===== src/rtl/output_vc_controller_multi.sv =====
// -----------------------------------------------------------------------------
// output_vc_controller_multi
//
// Per-output-port controller for NUM_VC output virtual channels. It sits after
// the crossbar output of one router port. Each VC keeps:
//   - a credit counter sized for the downstream input buffer, reset full;
//   - an availability flag for the VC allocator.
// Credits come back on a return channel tagged with a VC id. That channel is
// either registered for one cycle (CREDIT_REG=1) or used directly
// (CREDIT_REG=0). Saturating counters raise sticky error flags.
//
// Ports:
//   clk              clock
//   rst              synchronous active-high reset
//   valid            flit present at the crossbar output this cycle
//   data[DW]         flit; vcid = data[DW-1 -: VCID_W],
//                    type = data[DW-VCID_W-1 -: 2]
//   credit_upd       downstream freed one slot
//   credit_vcid      VC of the returned credit
//   alloc_vc         VC allocator grant (any number of bits); clears
//                    availability
//   out_vc_available VC free for allocation
//   out_vc_ready     VC credit count above CREDIT_LBOUND
//   credit_cnt_o     packed counters, VC v at [v*CNT_W +: CNT_W]
//   err_overflow     sticky: credit returned to a full counter
//   err_underflow    sticky: flit sent on a VC with zero credits
// -----------------------------------------------------------------------------
`ifndef TAIL
`define TAIL 2'b10
`endif

module output_vc_controller_multi #(
  parameter int  NUM_VC        = 4,
  parameter int  VCID_W        = 2,
  parameter int  DW            = 32,
  parameter int  BUF_DEPTH     = 8,
  parameter int  CREDIT_LBOUND = 1,
  parameter int  CREDIT_REG    = 1,
  localparam int CNT_W         = $clog2(BUF_DEPTH + 1)
) (
  input  logic                    clk,
  input  logic                    rst,
  input  logic                    valid,
  input  logic [DW-1:0]           data,
  input  logic                    credit_upd,
  input  logic [VCID_W-1:0]       credit_vcid,
  input  logic [NUM_VC-1:0]       alloc_vc,
  output logic [NUM_VC-1:0]       out_vc_available,
  output logic [NUM_VC-1:0]       out_vc_ready,
  output logic [NUM_VC*CNT_W-1:0] credit_cnt_o,
  output logic                    err_overflow,
  output logic                    err_underflow
);

  localparam logic [CNT_W-1:0] CNT_FULL = CNT_W'(BUF_DEPTH);
  localparam logic [CNT_W-1:0] CNT_LB   = CNT_W'(CREDIT_LBOUND);

  // Flit header fields
  logic [VCID_W-1:0] flit_vcid;
  logic [1:0]        flit_type;
  logic              unused_data;

  assign flit_vcid   = data[DW-1 -: VCID_W];
  assign flit_type   = data[DW-VCID_W-1 -: 2];
  assign unused_data = ^data[DW-VCID_W-3:0];

  // Effective credit return seen by the counters this cycle
  logic              ret_valid;
  logic [VCID_W-1:0] ret_vcid;

  if (CREDIT_REG != 0) begin : g_ret_reg
    logic              cr_valid_q;
    logic [VCID_W-1:0] cr_vcid_q;

    // NOTE: sequential state is written only with non-blocking assignments,
    // so every flop samples the pre-edge values regardless of block order.
    always_ff @(posedge clk) begin
      if (rst) begin
        cr_valid_q <= 1'b0;
        cr_vcid_q  <= '0;
      end else begin
        cr_valid_q <= credit_upd;
        cr_vcid_q  <= credit_vcid;
      end
    end

    assign ret_valid = cr_valid_q;
    assign ret_vcid  = cr_vcid_q;
  end else begin : g_ret_comb
    assign ret_valid = credit_upd;
    assign ret_vcid  = credit_vcid;
  end

  // Per-VC send / return decode. A vcid of NUM_VC or above matches no VC and
  // is therefore dropped.
  logic [NUM_VC-1:0] send_vec;
  logic [NUM_VC-1:0] ret_vec;

  // NOTE: every always_comb output gets a default before any conditional
  // assignment, so no path can leave it unassigned and infer a latch.
  always_comb begin
    send_vec = '0;
    ret_vec  = '0;
    for (int v = 0; v < NUM_VC; v++) begin
      send_vec[v] = valid     && (flit_vcid == VCID_W'(v));
      ret_vec[v]  = ret_valid && (ret_vcid  == VCID_W'(v));
    end
  end

  // State
  logic [CNT_W-1:0]  cnt_q [NUM_VC];
  logic [CNT_W-1:0]  cnt_d [NUM_VC];
  logic [NUM_VC-1:0] avail_q, avail_d;
  logic              ovf_q, ovf_d;
  logic              unf_q, unf_d;

  always_comb begin
    ovf_d   = ovf_q;
    unf_d   = unf_q;
    avail_d = avail_q;
    for (int v = 0; v < NUM_VC; v++) begin
      cnt_d[v] = cnt_q[v];

      // A send and a return in the same cycle cancel out.
      case ({send_vec[v], ret_vec[v]})
        2'b10: begin
          if (cnt_q[v] == '0) unf_d    = 1'b1;
          else                cnt_d[v] = cnt_q[v] - CNT_W'(1);
        end
        2'b01: begin
          if (cnt_q[v] == CNT_FULL) ovf_d    = 1'b1;
          else                      cnt_d[v] = cnt_q[v] + CNT_W'(1);
        end
        default: ;
      endcase

      // An allocation grant wins over a tail leaving on the same cycle.
      if (alloc_vc[v])                                  avail_d[v] = 1'b0;
      else if (send_vec[v] && (flit_type == `TAIL))     avail_d[v] = 1'b1;
    end
  end

  // The counters are a handful of flops, not a RAM, so they take a reset
  // value like any other state.
  always_ff @(posedge clk) begin
    if (rst) begin
      for (int v = 0; v < NUM_VC; v++) cnt_q[v] <= CNT_FULL;
      avail_q <= '1;
      ovf_q   <= 1'b0;
      unf_q   <= 1'b0;
    end else begin
      for (int v = 0; v < NUM_VC; v++) cnt_q[v] <= cnt_d[v];
      avail_q <= avail_d;
      ovf_q   <= ovf_d;
      unf_q   <= unf_d;
    end
  end

  // Outputs straight from the registered state
  always_comb begin
    out_vc_ready = '0;
    credit_cnt_o = '0;
    for (int v = 0; v < NUM_VC; v++) begin
      out_vc_ready[v]                 = cnt_q[v] > CNT_LB;
      credit_cnt_o[v*CNT_W +: CNT_W] = cnt_q[v];
    end
  end

  assign out_vc_available = avail_q;
  assign err_overflow     = ovf_q;
  assign err_underflow    = unf_q;

endmodule


===== config.mk =====
export PLATFORM = ihp-sg13g2
export DESIGN_NAME = output_vc_controller_multi
export DESIGN_NICKNAME = d
export VERILOG_FILES = /design/src/rtl/output_vc_controller_multi.sv
export SDC_FILE = /design/constraint.sdc
export NUM_CORES = 1
export LEC_CHECK = 0
export BUFFER_PORTS_ARGS = -buffer_cell sg13g2_buf_4
export CORE_MARGIN = 20
export CORE_UTILIZATION = 47
export CTS_BUF_LIST = sg13g2_buf_4
export DETAILED_ROUTE_END_ITERATION = 7
export PLACE_DENSITY_LB_ADDON = 0.1
export SKIP_CTS_REPAIR_TIMING = 1
export SLEW_MARGIN = 20
export SYNTH_ARGS = -nofsm -noshare
export SYNTH_HDL_FRONTEND = slang
export SYNTH_SLANG_ARGS = --single-unit

===== constraint.sdc =====
create_clock -name clk -period 0.9 [get_ports clk]
set_input_delay 0.09 -clock clk [delete_from_list [all_inputs] [get_ports clk]]
set_output_delay 0.09 -clock clk [all_outputs]
set_load 0.05 [all_outputs]

Word-level counts from Yosys, hierarchy flattened
Memory sizes are Yosys's and may differ from the RTL's.
Cells that the tools add are included.
Widths: inputs -> output; s select.
- bits in registers: 9
- bits in latches: 0
- RAM bits: 16
- memory bits (read-only): 0
- output and inout port bits: 26
- memories: 1
- $add $sub $neg: 8
- $mul: 0
- divide/modulo/power cells: 0
- magnitude comparators: 4
- equality and inequality tests: 19
- shift operators: 0
- multiplexer cells: 43
- bitwise gates (word level): 4
- reductions and logical operators: 22
- memory list (name ; words ; width ; rd ports ; clocked after memory_dff ; write ports ; RTL line ; RTL):
    cnt_q ; 4 ; 4 ; 4 ; 0 ; 4 ; 111 ; logic [CNT_W-1:0] cnt_q [NUM_VC];
- operators with widths (operator ; count):
    $mux 4 ; 12
    $pmux 4 s2 ; 4
    $mux 1 ; 27
    $eq 2x2->1 const B ; 9
    $add 4x1->4 const B ; 4
    $eq 4x4->1 const B ; 4
    $gt 4x1->1 const B ; 4
    $logic_not 4->1 ; 4
    $sub 4x1->4 const B ; 4
    $eq 2x1->1 const B ; 6
    $logic_and 1x1->1 ; 12
    $reduce_bool 2->1 ; 4
    $logic_not 2->1 ; 2
    $or 1x1->1 ; 4

Depth between registers and ports, before layout
Gate-level depths: netlist (run 1).
- depth after elaboration: 10
- depth in mapped cells: 6
- depth with buffers taken out: 5

Worst setup path after synthesis (run 1)
Ideal clock, no wire load.
- path type: register to register
- from: memory cnt_q[1][2] in the netlist's numbering
- to: register unf_q (netlist: err_underflow)
- arrival time: 1.104 ns
- data required time: 0.774 ns
- setup slack: -0.331 ns
- stages on the path, launching flop included: 6
- period minus slack after synthesis: 1.231 ns
- cells stage by stage: dfrbpq_1 > nor2_1 > nand2_1 > nor3_1 > nor4_1 > a21oi_1
- RTL lines (element ; RTL line ; RTL):
    start, declared ; 111 ;
    end signal, assigned ; 155 ; unf_q <= unf_d;
    end, declared ; 115 ; logic unf_q, unf_d;

==> impl_metrics.toml, run 1 <==
[critical_path]
cp.buffers_inverters = 0
cp-end-kind = "register"
path_common_cell = "nor2b_2"
startpoint_type = "register"
slowest_delay_ps = 210
required_ps = 970
slowest_stage = "dfrbpq_2"
startpoint = "g_ret_reg.cr_valid_q"
r2r_start = "g_ret_reg.cr_valid_q"
critPathTopFamily = "simple AND/OR/NAND/NOR gates"
worstSetupPathType = "reg -> reg"
path_max_fanout = 6
arrival_ps = 1070
crit_chain = "nor2b_2 > nor2b_2 > nand4_1 > mux2_1 > o21ai_1"

[yosys]
synth_common_cells = "o21ai_1, dfrbpq_1, a21oi_1, nand2_1, nor2_1"
ys.flop_type = "dfrbpq_1"
synth_cells = 212
ys_types = 25
avgSynthCellArea_um2 = 14.1
synth-seq-cells = 25
synth_top_area_share_pct = 41.1
synth_warnings = 1
synthTopCellsByArea = "dfrbpq_1, o21ai_1, a21oi_1, nand3b_1, nand3_1"
netlist_area_mm2 = 0.00298
synth_top_cell_by_area = "dfrbpq_1"
yosysMostFrequentCell = "o21ai_1"
ys_seq_area_share_pct = 41.1

[cts]
cts_buffer_depth = 2
clock_latency_ps = 190
clk_pin_slew_ps = 50
cts.htree.levels = 2
cts_buffers = 5
tritoncts = "done"
cts_sinks = 25
cts_root_buf = "buf_4"

[power_and_ir_drop]
intPower_w = 0.00208
seq_power_share_pct = 59.2
ir_worst_vdd_mv = 4.99
net-switching-power_w = 0.000709
p_clk_share_pct = 16.6
p_leak_nw = 131
p_sw_share_pct = 25.4
p_per_area_mw_per_mm2 = 648
p_comb_share_pct = 24.2

[sta]
fin_crit_ps = 1000
timing.fmax_ghz = 0.999
slew_violations = 0
drv_fanout = 0
finalSetupViolCount = 17
whs_ps = 41.6
fin_skew_ps = 6.20
max_slew.worst_pin.slew_ps = 219
rsz0062_at_grt = "yes"
finalCritPeriodShare_pct = 111
hold_viol = 0
fin_ws_ps = -101
slew_headroom_pct = 91.3

[global_routing]
grt_pass1_vias = 1755
antenna_found_initial = 0
grt_usage_pct = 6.06
overflow = 0
grt_max_degree = 9
grt_pass1_wl_um = 9990

[floorplanning]
io_pins = 68
die_x_um = 120
fp.dieH_um = 120
num_rows = 20
initial_utilization_pct = 49.8
taps = 0
core-area_mm2 = 0.00599
die-area_mm2 = 0.0143

[status]
violations = "negative setup slack"
status = "finished, violations left"

[min_path]
hold_class = "in -> reg"
hold_start = "credit_vcid[1]"

[layout]
multi_input_area_mm2 = 0.00174
final_layout_size_suffix_gt1_share_pct = 30.2
fill_cells = 296
area_growth_pct = 44.5
fin_util_pct = 71.9
n_antenna_cell = 0
nets = 369
seqCellArea_mm2 = 0.00126

[detailed_routing]
wirelength_um = 6430
drt_first_iter_violations = 71
avgRoutedWirePerCell_um = 19.6
viasPerCell = 5.48
firstDrtPassIters = 4
num_vias = 1798
drc = 0
ant_nets = 0

[place]
place_congestion = 0.533
place_hpwl_um = 5010
numPortBuffers = 39

[flow_run]
cap_violations = 0
-- layout by cell type (no fill, tap or decap), drive strengths merged --
cell    synthesis  routed
buf             6      95
o21ai          26      26
tiehi           1      25
dfrbpq         25      25
a21oi          19      19
nand2          17      17
nor2b          16      16
nor2           15      15
inv            11      14
nand3          14      14
nand3b         11      11
nor3           10      10
nand2b          9       9
a221oi          7       7
and2            6       6
nand4           4       4
nor4            4       4
mux2            3       3
and3            2       2
or2             2       2
a22oi           2       2
or3             1       1
a21o            1       1
-- flip-flops by register name, indices dropped and copies added (netlist names) --
signal / count
cnt_q: 16
err_overflow: 1
err_underflow: 1
g_ret_reg.cr_valid_q: 1
g_ret_reg.cr_vcid_q: 2
out_vc_available: 4
-- through the flow --
stage | setup TNS, ps | instance area (um2) | setup WS, ps | cells | power (W)
2_1_floorplan | -86.0 | 3240 | -21.3 | 236 | 0.00207
3_3_place_gp | -887 | 4070 | -79.6 | 313 | 0.00232
3_5_place_dp | -1120 | 4070 | -108 | 313 | 0.00232
4_1_cts | -1170 | 4160 | -101 | 321 | 0.00279
5_1_grt | -2010 | 4310 | -163 | 328 | 0.00291
6_report | -874 | 4310 | -101 | 328 | 0.00279
-- power groups by stage --
stage | clock, W | sequential, W | combinational [W]
3_5_place_dp | 0 | 0.00167 | 0.000655
2_1_floorplan | 0 | 0.00179 | 0.000287
4_1_cts | 0.000483 | 0.00165 | 0.000658
5_1_grt | 0.000525 | 0.00166 | 0.000726
3_3_place_gp | 0 | 0.00167 | 0.000648
6_report | 0.000464 | 0.00165 | 0.000675
-- worst register-to-register path, stage delays in order, from the launching register on --
cell      delay [ps]
dfrbpq_2         210
nor2b_2          120
nor2b_2          160
nand4_1          160
mux2_1           160
o21ai_1           70
-- final timing paths --
check / cells past startpoint / slack, ps / endpoint
setup / recovery: 5 / -100 / cnt_q[0][3]
hold / removal: 2 / 40 / g_ret_reg.cr_vcid_q[1]
setup reg to reg: 5 / -100 / cnt_q[0][3]
hold reg to reg: 2 / 310 / out_vc_available[3]
-- kinds of logic (layout without fill, tap and decap cells) --
| group | after synthesis | in the layout | synth area share [%] |
|---|---|---|---|
| mux | 3 | 3 | 1.83 |
| other cells | 1 | 25 | 0.244 |
| simple gates | 111 | 111 | 34.5 |
| buf+inv | 17 | 109 | 4.02 |
| flops | 25 | 25 | 41.1 |
| compound gates | 55 | 55 | 18.3 |
-- per-layer routing --
layer	part of all wire [%]	global-route usage [%]	up-vias	wire length, um
Metal1	-	-	977	-
Metal2	56	15.0	790	3580
Metal4	1.5	0	0	97
Metal5	0	0	-	0
Metal3	43	9.89	31	2750
-- layout make-up --
cell class                 instances  share of cell area, %
sequential                        25                   29.2
inverter                          11                   1.39
clock buffer                       5                   1.69
multi-input combinational        169                   40.4
timing repair buffer              90                   22.8
tie                               25                   4.21
clock inverter                     3                  0.379
Note: power is estimated with default switching activity, not from simulation.
==> run 2: changes to the inputs <==
--- a/config.mk
+++ b/config.mk
@@ -7,7 +7,7 @@
 export LEC_CHECK = 0
 export BUFFER_PORTS_ARGS = -buffer_cell sg13g2_buf_4
 export CORE_MARGIN = 20
-export CORE_UTILIZATION = 47
+export CORE_UTILIZATION = 45
 export CTS_BUF_LIST = sg13g2_buf_4
 export DETAILED_ROUTE_END_ITERATION = 7
 export PLACE_DENSITY_LB_ADDON = 0.1
==> run 2 against run 1 <==
  * First-iteration DRC count is 13% higher
  * Critical endpoint is now cnt_q[1][3]
  * The flow still finishes with violations (negative setup slack)
  * Core utilization is 1.1 points lower
  * Maximum frequency is 2.4% lower
  * Clock skew is 1.3 ps lower
==> impl_metrics.toml, run 2 (synthesis results as in run 1) <==
[power_and_ir_drop]
intPower_w = 0.00209
p_leak_nw = 135
p_clk_share_pct = 16.8
p_per_area_mw_per_mm2 = 647
ir_worst_vdd_mv = 10.1
p_total_w = 0.00281
p_sw_share_pct = 25.7
net-switching-power_w = 0.000722
p_comb_share_pct = 24.4
seq_power_share_pct = 58.8

[layout]
final_layout_size_suffix_gt1_share_pct = 30.5
stdcell_area_mm2 = 0.00434
mostFrequentLayoutCells = "buf_4, buf_1, o21ai_1"
final_common_cell = "buf_4"
fin_cells = 334
area_growth_pct = 45.7
largest_reg_flops = 16
regMostFlops = "cnt_q"
n_antenna_cell = 0
nets = 375

[critical_path]
r2r_slack_ps = -130
cp-end-kind = "register"
startpoint_type = "register"
path_max_fanout = 4
worstSetupPathType = "reg -> reg"
required_ps = 970
arrival_ps = 1090
r2r_cells = 6

[place]
placed_area_mm2 = 0.00407
pre_cts_slack_ps = -107
numPortBuffers = 39
place_congestion = 0.532
place_hpwl_um = 5250
dp.cells = 312

[floorplanning]
initial_utilization_pct = 48.6
taps = 0
core-area_mm2 = 0.00613
die_x_um = 121
io_pins = 68
num_rows = 20
fp.dieH_um = 121
die-area_mm2 = 0.0147

[global_routing]
grt_pass1_wl_um = 10500
overflow = 0
grt_max_degree = 9
grt_usage_pct = 6.47
grt_pass1_vias = 1786
antenna_found_initial = 0

[detailed_routing]
avgRoutedWirePerCell_um = 20.5
drc = 0
wl_metal3_um = 2870
wirelength_um = 6830
drt_first_iter_violations = 80
firstDrtPassIters = 4
num_vias = 1800
ant_nets = 0
drt-metal2-wl_um = 3810
route.metal4.wl_um = 149
viasPerCell = 5.39

[min_path]
hold_class = "in -> reg"
holdPathStages = 2

[cts]
tritoncts = "done"
cts.htree.levels = 2
cts_buffers = 5
cts_root_buf = "buf_4"
cts_sinks = 25
cts_buffer_depth = 2
clock_latency_ps = 200
clk_pin_slew_ps = 50

[sta]
timing.fmax_ghz = 0.974
slew_violations = 0
max_slew.worst_pin.slew_ps = 189
finalSetupViolCount = 18
tns_ps = -1600
fin_skew_ps = 4.93
fin_crit_ps = 1030
finalCritPeriodShare_pct = 114
hold_viol = 0
slew_headroom_pct = 92.4
fin_ws_ps = -127
rsz0062_at_grt = "yes"
drv_fanout = 0

[status]
status = "finished, violations left"
violations = "negative setup slack"

[flow_run]
cap_violations = 0
[run 2: cell count changes in the layout (fill, tap and decap cells not counted)]
cell     before  now
nor3_2        3    2
buf_1        39   43
nand2_2       4    5
buf_4        48   46
nor2b_2       6    7
nand2_1      13   12
nor2b_1      10    9
buf_2         8   12
nor3_1        7    8
[run 2: layout make-up]
class	count	area, um2
repair buffers	96	1020
tie cells	25	181
flip-flops and latches	25	1260
inverters	11	59.9
clock buffers	5	72.6
clock inverters	3	16.3
fillers	323	1790
multi-input cells	169	1740
[run 2: worst paths after layout]
path | startpoint | to
setup / recovery | g_ret_reg.cr_valid_q | cnt_q[1][3]
hold / removal | credit_vcid[1] | g_ret_reg.cr_vcid_q[1]
setup reg to reg | g_ret_reg.cr_valid_q | cnt_q[1][3]
hold reg to reg | out_vc_available[2] | out_vc_available[2]
[run 2: layer usage]
metal	share of wire, %	vias up	track usage [%]
Metal4	2.2	0	0
Metal3	42	30	9.52
Metal5	0	-	0
Metal1	-	994	-
Metal2	56	776	17.3
[run 2: critical path: stages (launching register included)]
cell,delay (ps)
dfrbpq_2,200
buf_2,80
nand3b_1,140
nand2b_2,170
o21ai_1,120
o21ai_1,80
o21ai_1,110
[run 2: stage by stage]
step	hold WS, ps	utilization (%)
2_1_floorplan	146	-
3_3_place_gp	243	66.3
3_5_place_dp	245	66.3
4_1_cts	32.7	67.8
5_1_grt	24.0	70.8
6_report	39.1	70.8
[run 2: power groups by stage]
stage / Clock [W] / Combinational (W) / Sequential (W)
2_1_floorplan: 0 / 0.000287 / 0.00179
3_3_place_gp: 0 / 0.000648 / 0.00167
3_5_place_dp: 0 / 0.000657 / 0.00167
4_1_cts: 0.000484 / 0.000661 / 0.00165
5_1_grt: 0.000535 / 0.000741 / 0.00166
6_report: 0.000472 / 0.000685 / 0.00165
==> run 3: changes to the inputs <==
--- a/config.mk
+++ b/config.mk
@@ -5,6 +5,7 @@
 export SDC_FILE = /design/constraint.sdc
 export NUM_CORES = 1
 export LEC_CHECK = 0
+export ABC_AREA = 1
 export BUFFER_PORTS_ARGS = -buffer_cell sg13g2_buf_4
 export CORE_MARGIN = 20
 export CORE_UTILIZATION = 45
@@ -12,6 +13,7 @@
 export DETAILED_ROUTE_END_ITERATION = 7
 export PLACE_DENSITY_LB_ADDON = 0.1
 export SKIP_CTS_REPAIR_TIMING = 1
+export SKIP_LAST_GASP = 1
 export SLEW_MARGIN = 20
 export SYNTH_ARGS = -nofsm -noshare
 export SYNTH_HDL_FRONTEND = slang
==> run 3 against run 2 <==
  * The flow still finishes with violations (negative setup slack)
  * Final cell count increased by 6.3%
  * Clock skew decreased by 2.5 ps
  * Maximum frequency is 3.6% higher
  * Critical endpoint is now cnt_q[0][2]
  * Power shrank 0.19%
==> impl_metrics.toml, run 3 <==
[detailed_routing]
drc = 0
avgRoutedWirePerCell_um = 18.5
viasPerCell = 5.06
ant_nets = 0
num_vias = 1798
wirelength_um = 6570
drt_first_iter_violations = 86
firstDrtPassIters = 4

[global_routing]
top_usage_layer = "Metal2"
grt_use_metal3_pct = 8.50
grt_usage_pct = 6.10
grt_max_degree = 9
grt_pass1_vias = 1765
overflow = 0
grtUsagemetal2_pct = 17.0
grtUsagemetal4_pct = 0
antenna_found_initial = 0
grt_pass1_wl_um = 10100

[cts]
cts_buffers = 5
clock_latency_ps = 200
cts_sinks = 25
cts_root_buf = "buf_4"
cts.htree.levels = 2
tritoncts = "done"
cts_buffer_depth = 2
clk_pin_slew_ps = 50

[floorplanning]
taps = 0
die-area_mm2 = 0.0147
num_rows = 20
core-area_mm2 = 0.00610
io_pins = 68
fp.dieH_um = 121
initial_utilization_pct = 48.7
die_x_um = 121

[sta]
finalCritPeriodShare_pct = 110
hold_viol = 0
fin_ws_ps = -90.7
max_slew.worst_pin.slew_ps = 218
rsz0062_at_grt = "yes"
drv_fanout = 0
tns_ps = -645
finalSetupViolCount = 14
slew_headroom_pct = 91.3
slew_violations = 0
fin_skew_ps = 2.45
fin_crit_ps = 991
timing.fmax_ghz = 1.01

[layout]
nets = 396
seqCellArea_mm2 = 0.00126
final_layout_size_suffix_gt1_share_pct = 34.6
fill_cells = 331
regMostFlops = "cnt_q"
mostFrequentLayoutCells = "buf_1, buf_4, nand3_1"
fin_util_pct = 71.7
area_growth_pct = 47.1
n_antenna_cell = 0
largest_reg_flops = 16
final_common_cell = "buf_1"
multi_input_area_mm2 = 0.00170

[power_and_ir_drop]
p_leak_nw = 128
p_per_area_mw_per_mm2 = 641
ir_worst_vdd_mv = 4.99

[place]
place_congestion = 0.502
numPortBuffers = 39
place_hpwl_um = 4940

[yosys]
synth_comb_area_leader = "simple AND/OR/NAND/NOR gates"
synth_top_area_share_pct = 41.2
synth_common_cells = "nand2_1, nor2_1, nand3_1, dfrbpq_1, inv_1"
synth_xor_area_share_pct = 3.42
synthSimpleGateAreaFrac_pct = 42.6
synthTopCellsByArea = "dfrbpq_1, nand3_1, nand2_1, nor2_1, a21oi_1"
synth_compound_gate_area_share_pct = 7.33
ys_types = 21
avgSynthCellArea_um2 = 12.9
synth.mux.area_fraction_pct = 0
ys.flop_type = "dfrbpq_1"
netlist_area_mm2 = 0.00297
ys_seq_area_share_pct = 41.2
synth_cells = 231
synth_top_cell_by_area = "dfrbpq_1"
synth-seq-cells = 25
synth_warnings = 1

[status]
status = "finished, violations left"
violations = "negative setup slack"

[critical_path]
r2r_cells = 9
startpoint_type = "register"
cp-end-kind = "register"
path_max_fanout = 5
arrival_ps = 1070
required_ps = 980
worstSetupPathType = "reg -> reg"

[min_path]
hold_class = "in -> reg"
holdPathStages = 2

[flow_run]
cap_violations = 0
==> run 3: changes by cell type after synthesis, sizes merged, moves of 6 or more <==
| cell | previous run | this run |
|---|---|---|
| a221oi | 7 | 0 |
| and2 | 6 | 0 |
| inv | 11 | 23 |
| nand2 | 17 | 47 |
| nand3 | 14 | 35 |
| nand3b | 11 | 4 |
| nor2 | 15 | 43 |
| nor2b | 16 | 4 |
| o21ai | 26 | 10 |
| xnor2 | 0 | 6 |
==> run 3: logic make-up (layout without fill, tap and decap cells) <==
| family | count (synthesis) | count (layout) |
|---|---|---|
| DFF | 25 | 25 |
| other | 1 | 25 |
| and+or+nand+nor | 149 | 149 |
| buffers and inverters | 25 | 125 |
| xor gates and xnor gates | 7 | 7 |
| AOI/OAI and AO/OA | 24 | 24 |
==> run 3: layout make-up <==
cell class                 instances  share of cell area, %
multi-input combinational        180                   38.9
inverter                          23                   3.44
clock inverter                     3                  0.373
sequential                        25                   28.8
tie                               25                   4.15
clock buffer                       5                   1.66
timing repair buffer              94                   22.7
==> run 3: per-stage QoR <==
step / cell area (um2) / setup slack [ps] / instances / power [W] / hold slack [ps]
6_report: 4370 / -90.7 / 355 / 0.00280 / 41.5
2_1_floorplan: 3180 / 4.80 / 255 / 0.00203 / 149
3_5_place_dp: 4050 / -110 / 334 / 0.00228 / 244
5_1_grt: 4370 / -181 / 355 / 0.00293 / 24.6
4_1_cts: 4140 / -129 / 342 / 0.00275 / 32.2
3_3_place_gp: 4050 / -48.9 / 334 / 0.00227 / 244
==> run 3: per-layer routing <==
layer	wire, um	vias to the layer above
Metal2	3950	782
Metal5	0	-
Metal4	117	0
Metal1	-	990
Metal3	2510	26
==> run 3: where the power goes <==
part           total (W)  switching [W]  internal (W)
clock network   0.000472       0.000256      0.000216
registers        0.00163      0.0000485       0.00158
logic           0.000701       0.000413      0.000288
==> run 3: worst max-delay path, stage by stage (launching register included) <==
cell	delay [ps]
dfrbpq_2	220
buf_1	90
nor3_2	120
buf_2	120
nand2_2	70
nand2_2	40
nand2_2	60
nand3_1	50
nand2_1	60
nor2b_2	40
==> run 3: worst paths after layout <==
| path | start | to | slack, ps |
|---|---|---|---|
| setup / recovery | g_ret_reg.cr_vcid_q[1] | cnt_q[0][2] | -90 |
| hold / removal | credit_upd | g_ret_reg.cr_valid_q | 40 |
| setup reg to reg | g_ret_reg.cr_vcid_q[1] | cnt_q[0][2] | -90 |
| hold reg to reg | cnt_q[2][2] | cnt_q[2][2] | 320 |
